## src/rtl/axis_mash11_pkg.sv

```systemverilog
// Shared types and constants for the MASH 1-1 delta-sigma modulator.
package axis_mash11_pkg;

  localparam int unsigned MASH_OUT_WIDTH = 3;

  typedef logic signed [MASH_OUT_WIDTH-1:0] mash_out_t;

  // Right-shifting Galois form of x^16+x^14+x^13+x^11+1.
  localparam logic [15:0] LFSR_POLY_MASK = 16'hB400;
  localparam logic [15:0] LFSR_SEED      = 16'hACE1;

  function automatic logic [15:0] lfsr_next(input logic [15:0] cur);
    return cur[0] ? ((cur >> 1) ^ LFSR_POLY_MASK) : (cur >> 1);
  endfunction

  // y = c1 + c2 - z^-1 c2, which cancels the first-stage quantisation noise.
  function automatic mash_out_t mash_combine(input logic c1, input logic c2, input logic c2_dly);
    mash_out_t a, b, c;
    a = mash_out_t'({2'b00, c1});
    b = mash_out_t'({2'b00, c2});
    c = mash_out_t'({2'b00, c2_dly});
    return a + b - c;
  endfunction

endpackage

```

## src/rtl/mash11_efm_stage.sv

```systemverilog
// First-order error-feedback stage: one wrapping accumulator whose carry-out is the
// quantised output and whose updated sum is the residue fed to the next stage.
module mash11_efm_stage
  import axis_mash11_pkg::*;
#(
  parameter int unsigned WIDTH = 16
) (
  input  logic             clk_i,
  input  logic             rst_ni,
  input  logic             en_i,
  input  logic [WIDTH-1:0] x_i,
  input  logic             cin_i,
  output logic             carry_o,
  output logic [WIDTH-1:0] residue_o
);

  logic [WIDTH-1:0] acc_q, acc_d;
  logic [WIDTH:0]   sum;

  always_comb begin
    sum       = {1'b0, acc_q} + {1'b0, x_i} + {{WIDTH{1'b0}}, cin_i};
    carry_o   = sum[WIDTH];
    residue_o = sum[WIDTH-1:0];
    acc_d     = en_i ? sum[WIDTH-1:0] : acc_q;
  end

  always_ff @(posedge clk_i or negedge rst_ni) begin
    if (!rst_ni) begin
      acc_q <= '0;
    end else begin
      acc_q <= acc_d;
    end
  end

endmodule

```

## src/rtl/axis_mash11_modulator.sv

```systemverilog
// MASH 1-1 delta-sigma modulator with AXI-Stream input/output; output in -1..+2.
// Define AXIS_MASH11_DITHER_EN to add LFSR carry-in dither to the first stage.
module axis_mash11_modulator
  import axis_mash11_pkg::*;
#(
  parameter int unsigned WIDTH     = 16,
  parameter int unsigned OUT_WIDTH = 3
) (
  input  logic                      aclk,
  input  logic                      arst_n,
  input  logic [WIDTH-1:0]          s_axis_data_tdata,
  input  logic                      s_axis_data_tvalid,
  output logic                      s_axis_data_tready,
  output logic [MASH_OUT_WIDTH-1:0] m_axis_data_tdata,
  output logic                      m_axis_data_tvalid
);

  if (OUT_WIDTH != MASH_OUT_WIDTH) begin : gen_cfg_err
    $error("axis_mash11_modulator: OUT_WIDTH must be 3");
  end

  logic             accept;
  logic             cin1;
  logic             c1, c2;
  logic [WIDTH-1:0] res1;
  logic [WIDTH-1:0] res2;

  logic      tready_q, tready_d;
  logic      tvalid_q, tvalid_d;
  mash_out_t tdata_q, tdata_d;
  logic      c2_dly_q, c2_dly_d;

  assign accept = s_axis_data_tvalid & tready_q;

`ifdef AXIS_MASH11_DITHER_EN
  logic [15:0] lfsr_q, lfsr_d;

  assign cin1 = lfsr_q[0];

  always_comb begin
    lfsr_d = accept ? lfsr_next(lfsr_q) : lfsr_q;
  end

  always_ff @(posedge aclk or negedge arst_n) begin
    if (!arst_n) begin
      lfsr_q <= LFSR_SEED;
    end else begin
      lfsr_q <= lfsr_d;
    end
  end
`else
  assign cin1 = 1'b0;
`endif

  mash11_efm_stage #(
    .WIDTH(WIDTH)
  ) u_stage1 (
    .clk_i    (aclk),
    .rst_ni   (arst_n),
    .en_i     (accept),
    .x_i      (s_axis_data_tdata),
    .cin_i    (cin1),
    .carry_o  (c1),
    .residue_o(res1)
  );

  mash11_efm_stage #(
    .WIDTH(WIDTH)
  ) u_stage2 (
    .clk_i    (aclk),
    .rst_ni   (arst_n),
    .en_i     (accept),
    .x_i      (res1),
    .cin_i    (1'b0),
    .carry_o  (c2),
    .residue_o(res2)
  );

  always_comb begin
    tready_d = 1'b1;
    tvalid_d = accept;
    tdata_d  = tdata_q;
    c2_dly_d = c2_dly_q;
    if (accept) begin
      tdata_d  = mash_combine(c1, c2, c2_dly_q);
      c2_dly_d = c2;
    end
  end

  always_ff @(posedge aclk or negedge arst_n) begin
    if (!arst_n) begin
      tready_q <= 1'b0;
      tvalid_q <= 1'b0;
      tdata_q  <= '0;
      c2_dly_q <= 1'b0;
    end else begin
      tready_q <= tready_d;
      tvalid_q <= tvalid_d;
      tdata_q  <= tdata_d;
      c2_dly_q <= c2_dly_d;
    end
  end

  assign s_axis_data_tready = tready_q;
  assign m_axis_data_tvalid = tvalid_q;
  assign m_axis_data_tdata  = tdata_q;

  // Stage-2 residue is the second accumulator's next value; nothing consumes it here.
  logic unused_res2;
  assign unused_res2 = ^res2;

endmodule

```

## config.mk

```make
export PLATFORM = asap7
export DESIGN_NAME = axis_mash11_modulator
export DESIGN_NICKNAME = d
export VERILOG_FILES = /design/src/rtl/axis_mash11_pkg.sv /design/src/rtl/mash11_efm_stage.sv /design/src/rtl/axis_mash11_modulator.sv
export SDC_FILE = /design/constraint.sdc
export NUM_CORES = 1
export LEC_CHECK = 0
export BUFFER_PORTS_ARGS = -buffer_cell BUFx3_ASAP7_75t_R
export CAP_MARGIN = 10
export CORE_ASPECT_RATIO = 0.7
export CORE_MARGIN = 1.2
export CORE_UTILIZATION = 55
export CORNER = TC
export DETAILED_ROUTE_END_ITERATION = 8
export PLACE_DENSITY = 0.78
export SLEW_MARGIN = 20
export SYNTH_ARGS = -nofsm -noshare
export SYNTH_HDL_FRONTEND = slang
export SYNTH_SLANG_ARGS = --single-unit
```

## constraint.sdc

```tcl
# times in ps, capacitances in fF
create_clock -name aclk -period 510 [get_ports aclk]
set_input_delay 51 -clock aclk [delete_from_list [all_inputs] [get_ports aclk]]
set_output_delay 51 -clock aclk [all_outputs]
set_load 1 [all_outputs]
```

* Yosys cells after proc, flatten, opt, wreduce, memory -nomap -nowiden
Cells that the tools add are included.
Widths: inputs -> output; s select.
** Storage, ports and cells
- Bits in registers :: 38
- Input port bits :: 19
** Operators by class
- Add/sub/neg operators :: 4
- Bitwise logic cells :: 1
** Operator list (number)
- $add 16x16->17 :: 2
- $sub 2x1->3 :: 1
- $add 1x1->2 :: 1
- $and 1x1->1 :: 1

* Longest topological paths before layout
Gate-level depths: netlist of run 1.
- Depth after elaboration :: 4
- Depth in mapped cells :: 17
- Depth with buffers taken out :: 17

* Modules after synthesis
Synthesis of run 1 repeated with hierarchy kept, for this count alone.
** Second synthesis, totals
- Cell total of the unflattened synthesis :: 404
- Area total of the unflattened synthesis :: 52.882 µm²
** By module, submodules not included
- mash11_efm_stage :: instances 2, cells each 188, area each 24.334 µm², seq. area each 6.065 µm²
- axis_mash11_modulator :: instances 1, cells each 28, area each 4.214 µm², seq. area each 2.274 µm²

* Least setup slack after synthesis of run 1
No wires, ideal clock.
- Path type :: register to register
- Start :: register u_stage1.acc_q[0]
- End :: register u_stage2.acc_q[15]
- Data arrival time :: 548.9 ps
- Required time :: 487.8 ps
- Path slack :: -61.1 ps
- Stages on the path, launching flop included :: 18
- Buffers on the path :: 0
- Cells stage by stage :: DFFASRHQNx1 -> INVx1 -> AND2x2 -> FAx1 -> XNOR2x2 -> XNOR2x2 -> FAx1 -> NAND2x1 -> AO32x1 -> OAI21x1 -> OA31x2 -> AO221x1 -> AO32x1 -> AO211x2 -> AO31x2 -> AO21x1 -> AND4x1 -> AND4x1
** Between the ends
- Cells in the longest elaborated chain, start to end :: 2
** Ends and longest elaborated chain
- from (decl) :: line mash11_efm_stage.sv:17 : logic [WIDTH-1:0] acc_q, acc_d;
- from (signal assigned) :: line mash11_efm_stage.sv:29 : acc_q <= '0;
- from (signal assigned) :: line mash11_efm_stage.sv:31 : acc_q <= acc_d;
- $add 16x16->17 (2 in series) :: line mash11_efm_stage.sv:21 : sum = {1'b0, acc_q} + {1'b0, x_i} + {{WIDTH{1'b0}}, cin_i};
- to (signal assigned) :: line mash11_efm_stage.sv:29
- to (signal assigned) :: line mash11_efm_stage.sv:31
- to (decl) :: line mash11_efm_stage.sv:17
No other way between the ends.
A chain may end at the register's enable or synchronous reset.

* Worst setup path after layout of run 1
Ends and elaborated chain as after synthesis.

==> flow_summary.ini, run 1 <==
[outcome]
status = finished, violations left
violations = setup timing

[worst_setup_path]
required_ps = 551
worst-path-max-fanout = 4
rr_startpoint = u_stage1.acc_q[0]
r2r_setup_slack_ps = -55
crit_arrival_ps = 606
worstPathCellList = INVx1 > AND2x2 > FAx1 > XNOR2x2 > XNOR2x2 > FAx1 > NAND2x1 > AO32x1 > OAI21x1 > OA31x2 > AO221x1 > AO32x1 > AO211x2 > AO31x2 > AO21x1 > AND4x1 > AND4x1
crit_path_max_incr_delay_ps = 64
end_kind = flop
path_class = flop to flop
worstSetupStartpoint = u_stage1.acc_q[0]
slowest_stage = DFFASRHQNx1
worstSetupStartpointType = flop

[logic_synthesis]
synth_cell_types = 42
synth.cell_area_um2 = 54.5
post-synth-top-area-cell = DFFASRHQNx1
syn_inst = 418
ys_seq_elements = 38
ys_top_cells_by_area = DFFASRHQNx1 26%, XNOR2x2 12%, AO21x1 7.4%
synth_top_area_share_pct = 26.4
ys_seq_area_share_pct = 26.4
syn_area_per_cell_um2 = 0.130
synth_warnings = 1

[final_layout]
drive_gt1_share_pct = 44.3
layout.nets = 548
fillers = 526
final_common_cell = BUFx3
antenna_cells = 0
synthToLayoutAreaGrowth_pct = 17.8
final_cell_mix = 71 x BUFx3, 51 x INVx1, 46 x AO21x1

[detailed_routing]
drt_wl_total_mm = 1.14
vias_per_cell = 7.19
drc = 0
first_pass_iters = 4
first_iter_violations = 97
vias = 4212
routedWlPerCell_um = 1.95
postRouteAntennaNets = 0

[timing]
fin_crit_ps = 565
clock-skew-final_ps = 3.55
tightestPinTransition_ps = 151
rsz0062_at_grt = true
finalCritPeriodShare_pct = 111
maxSlewViolCount = 0
fmax_ghz = 1.77
worst_slack_ps = -54.7
setup_viol = 10
slew_headroom_pct = 53.0
report.final.hold_viol_count = 0

[die]
die_w_um = 14.3
io_pins = 24
initial_core_util_pct = 56.9
dieArea_um2 = 153
core_area_um2 = 95.8
die_h_um = 10.7
num_rows = 30

[place]
post-place-ws_ps = -61.5
place_congestion = 0.586
dp_hpwl_um = 868
port_buffers = 23

[clocking]
h-tree-depth = 2
clock-root-buffer = BUFx4
clock-sinks = 38
numCtsBuffers = 5
clk_pin_slew_ps = 26
clk_latency_ps = 59
cts_tree = done
cts_buffer_depth = 2

[global_route]
grt_max_degree = 39
grt_first_pass_wirelength_mm = 1.84
first_global_vias = 3910
grt.total_usage_pct = 9.32
overflow = 0

[worst_hold_path]
min_path_type = primary input to asynchronous set/reset pin

[run]
drv_cap = 0
-- worst max-delay path: cells and delay by family (launching register included) --
kind                       cells  cell delay (ps)
and+or+nand+nor                4               99
DFF                            1               64
AOI/OAI and AO/OA              8              228
xor gates and xnor gates       2               73
adders and majority gates      2               67
buffers and inverters          1               15
-- path summary, 6_finish.rpt --
path | end | depth (start not counted)
worst min-delay path | u_stage1.acc_q[13] | 1
max in group asynchronous | u_stage2.acc_q[2] | 1
worst min register to register | m_axis_data_tdata[2] | 2
min in group aclk | m_axis_data_tdata[0] | 3
worst max register to register | u_stage2.acc_q[15] | 17
worst max-delay path | u_stage2.acc_q[15] | 17
-- sequential cells by signal, summed over array words and instances (netlist names) --
register	count
u_stage1.acc_q	16
c2_dly_q	1
m_axis_data_tdata	3
m_axis_data_tvalid	1
s_axis_data_tready	1
u_stage2.acc_q	16
-- area by class of cell --
type,count,area [um2],area share (%)
inverter,51,2.23,3.47
tap,60,1.75,2.72
sequential,38,14.4,22.4
multi-input combinational,319,37.2,57.9
timing repair buffer,71,6.21,9.67
clock buffer,5,0.510,0.795
tie,39,1.71,2.66
clock inverter,3,0.248,0.386
-- kinds of logic after synthesis --
group	after synthesis	share of synthesized area [%]
AO/OA/AOI/OAI	121	26.2
AND/OR/NAND/NOR	128	21.6
other	1	0.0803
buffers and inverters	60	5.30
adder cells (fa/ha/maj)	15	4.15
flip-flops	38	26.4
XOR/XNOR	55	16.3
-- timing repair --
action,4_1_cts,5_1_grt
setup buffers,3,3
pin swaps,11,11
hold buffers,0,0
hold endpoints to repair,0,0
endpoints found under the setup margin,10,11
resized for setup,0,0
-- routing by layer --
layer,up-vias,GRT usage [%],wire (um)
M1,1612,-,-
M6,0,0,0
M4,19,2.68,118
M5,0,1.88,16
M3,240,18.0,527
M7,-,0,0
M2,2341,22.7,478
-- Yosys cell counts --
cell         instances
AO32x1               4
XOR2x2              11
AND2x4               1
AO32x2               1
NAND3x1              2
OR3x2                1
NAND2x1             28
AOI22x1              1
AND3x1              14
OR2x2               13
AND5x1               2
AND4x2               1
AOI221x1             2
AO211x2              2
AO21x1              46
OA222x2              1
AO221x1              5
XNOR2x1              4
TIEHIx1              1
BUFx2                9
MAJx2               11
AO22x1               9
AOI211x1             5
AO31x2               4
AO222x2              1
OR5x1                1
NOR2x1              12
DFFASRHQNx1         38
OR4x1                5
OAI21x1              8
INVx1               51
AND4x1               8
OA31x2               1
XNOR2x2             40
OA211x2             11
OR4x2                1
OR3x1                5
OA21x2              18
OA22x2               1
AO33x2               1
AND2x2              34
FAx1                 4
-- stage by stage --
stage               hold WS [ps]  instances  setup TNS (ps)  area [um2]  util [%]
floorplan                   29.8        456            -300        56.2         -
global placement            69.6        573            -190        63.0      65.8
detailed placement          70.4        573            -295        63.0      65.8
CTS                         7.62        584            -288        64.0      66.9
global route                6.79        586            -534        64.2      67.0
finish                      5.99        586            -340        64.2      67.0
Power of run 1 is left out: the tool's default activity adds up to more than one toggle a clock period on the data nets, which glitch-free logic cannot reach.
==> run 2: changes to the inputs <==
--- a/config.mk
+++ b/config.mk
@@ -13,6 +13,7 @@
 export CORNER = TC
 export DETAILED_ROUTE_END_ITERATION = 8
 export PLACE_DENSITY = 0.78
+export SETUP_SLACK_MARGIN = 40.0
 export SLEW_MARGIN = 20
 export SYNTH_ARGS = -nofsm -noshare
 export SYNTH_HDL_FRONTEND = slang
==> run 2 against run 1 <==
Compared with the run above:
- the run still ends with setup timing unresolved
- hold slack worse by 2.3 ps
- cell count unchanged
- via count up 2.7%
- global-route usage down 0.24 points
- critical path type unchanged
==> flow_summary.ini, run 2 (same netlist as run 1, synthesis figures left out) <==
[die]
dieArea_um2 = 153
num_rows = 30
die_w_um = 14.3
io_pins = 24
core_area_um2 = 95.8
die_h_um = 10.7
initial_core_util_pct = 56.9

[clocking]
clk_latency_ps = 58
clock-root-buffer = BUFx4
h-tree-depth = 2
numCtsBuffers = 5
cts_tree = done
clock-sinks = 38
cts_buffer_depth = 2
clk_pin_slew_ps = 27

[timing]
fin_crit_ps = 564
maxSlewViolCount = 0
slew_headroom_pct = 52.6
clock-skew-final_ps = 4.22
fmax_ghz = 1.77
report.final.hold_viol_count = 0
setup_viol = 10
finalCritPeriodShare_pct = 111
tightestPinTransition_ps = 152
rsz0062_at_grt = true
worst_slack_ps = -53.9

[global_route]
first_global_vias = 3913
overflow = 0
grt_max_degree = 39
grt.total_usage_pct = 9.08
grt_first_pass_wirelength_mm = 1.82

[worst_setup_path]
critical_path.top_delay_family = compound AO/OA/AOI/OAI gates
crit_path_max_incr_delay_ps = 63
rr_startpoint = u_stage1.acc_q[0]
worstSetupStartpoint = u_stage1.acc_q[0]
end_kind = flop
required_ps = 551
path_class = flop to flop
path_buf_inv = 1
endpoint = u_stage2.acc_q[15]
r2r_setup_slack_ps = -54
crit_arrival_ps = 605
worstPathCellList = INVx1 > AND2x2 > FAx1 > XNOR2x2 > XNOR2x2 > FAx1 > NAND2x1 > AO32x1 > OAI21x1 > OA31x2 > AO221x1 > AO32x1 > AO211x2 > AO31x2 > AO21x1 > AND4x1 > AND4x1
worst-path-max-fanout = 4
reg2reg_depth = 17
slowest_stage = DFFASRHQNx1
worstSetupStartpointType = flop
r2r_end = u_stage2.acc_q[15]
path_depth = 17

[detailed_routing]
vias_per_cell = 7.38
routedWlPerCell_um = 1.91
drt_wl_total_mm = 1.12
drc = 0
vias = 4324
first_iter_violations = 124
postRouteAntennaNets = 0
first_pass_iters = 3

[run]
drv_cap = 0

[place]
place_area_um2 = 63.2
post-place-ws_ps = -61.0
place_congestion = 0.594
dp_hpwl_um = 857
place_inst = 574
port_buffers = 23

[final_layout]
layout.nets = 548
multiInputGateArea_um2 = 37.2
final-seq-area_um2 = 14.4
antenna_cells = 0
drive_gt1_share_pct = 44.3
synthToLayoutAreaGrowth_pct = 18.0
fillers = 502
final_core_util_pct = 67.1
final_common_cell = BUFx3
fin_cells = 586
final_cell_mix = 70 x BUFx3, 51 x INVx1, 46 x AO21x1
stdcell_area_um2 = 64.3

[outcome]
violations = setup timing
status = finished, violations left

[worst_hold_path]
min_path_type = primary input to asynchronous set/reset pin
-- run 2: changes by cell type in the layout (fill, tap and decap cells not counted) --
| cell | before | now |
|---|---|---|
| BUFx6f | 0 | 1 |
| BUFx3 | 71 | 70 |
-- run 2: repair_timing --
item	4_1_cts	5_1_grt
setup endpoints to repair	14	14
endpoints found under the hold margin	0	0
hold buffers	0	0
pin swaps	11	4
setup buffers	3	1
gates resized for setup	0	0
-- run 2: layer usage --
layer	wire length (um)	vias to the layer above	global-route usage, %	part of all wire [%]
M2	462	2430	22.5	41
M3	520	271	17.9	47
M1	-	1613	-	-
M5	10	0	1.23	0.89
M7	0	-	0	0
M6	0	0	0	0
M4	124	10	2.20	11
-- run 2: stage by stage --
step           TNS, ps  hold slack [ps]
6_report          -309             3.72
5_1_grt           -532             5.39
4_1_cts           -267             6.67
3_5_place_dp      -270             70.9
3_3_place_gp      -192             69.8
2_1_floorplan     -297             29.8
-- run 2: worst register-to-register path: stages (launching register included) --
cell         delay (ps)
DFFASRHQNx1          63
INVx1                14
AND2x2               24
FAx1                 28
XNOR2x2              35
XNOR2x2              40
FAx1                 39
NAND2x1              14
AO32x1               34
OAI21x1              13
OA31x2               31
AO221x1              33
AO32x1               33
AO211x2              34
AO31x2               31
AO21x1               21
AND4x1               31
AND4x1               29
-- run 2: layout make-up --
class | count | area share (%)
tap | 60 | 2.72
clock inverter | 3 | 0.386
multi-input combinational | 319 | 57.8
clock buffer | 5 | 0.794
timing repair buffer | 71 | 9.75
tie | 39 | 2.65
sequential | 38 | 22.4
inverter | 51 | 3.47
-- run 2: how the worst min path moves through the flow --
stage,end,slack [ps],startpoint
4_1_cts,u_stage1.acc_q[13],7,arst_n
6_report,u_stage1.acc_q[13],4,arst_n
2_1_floorplan,c2_dly_q,30,arst_n
5_1_grt,u_stage1.acc_q[13],5,arst_n
3_5_place_dp,u_stage2.acc_q[13],71,u_stage2.acc_q[13]
3_3_place_gp,u_stage2.acc_q[13],70,u_stage2.acc_q[13]
Power of run 2 is left out for the same reason.
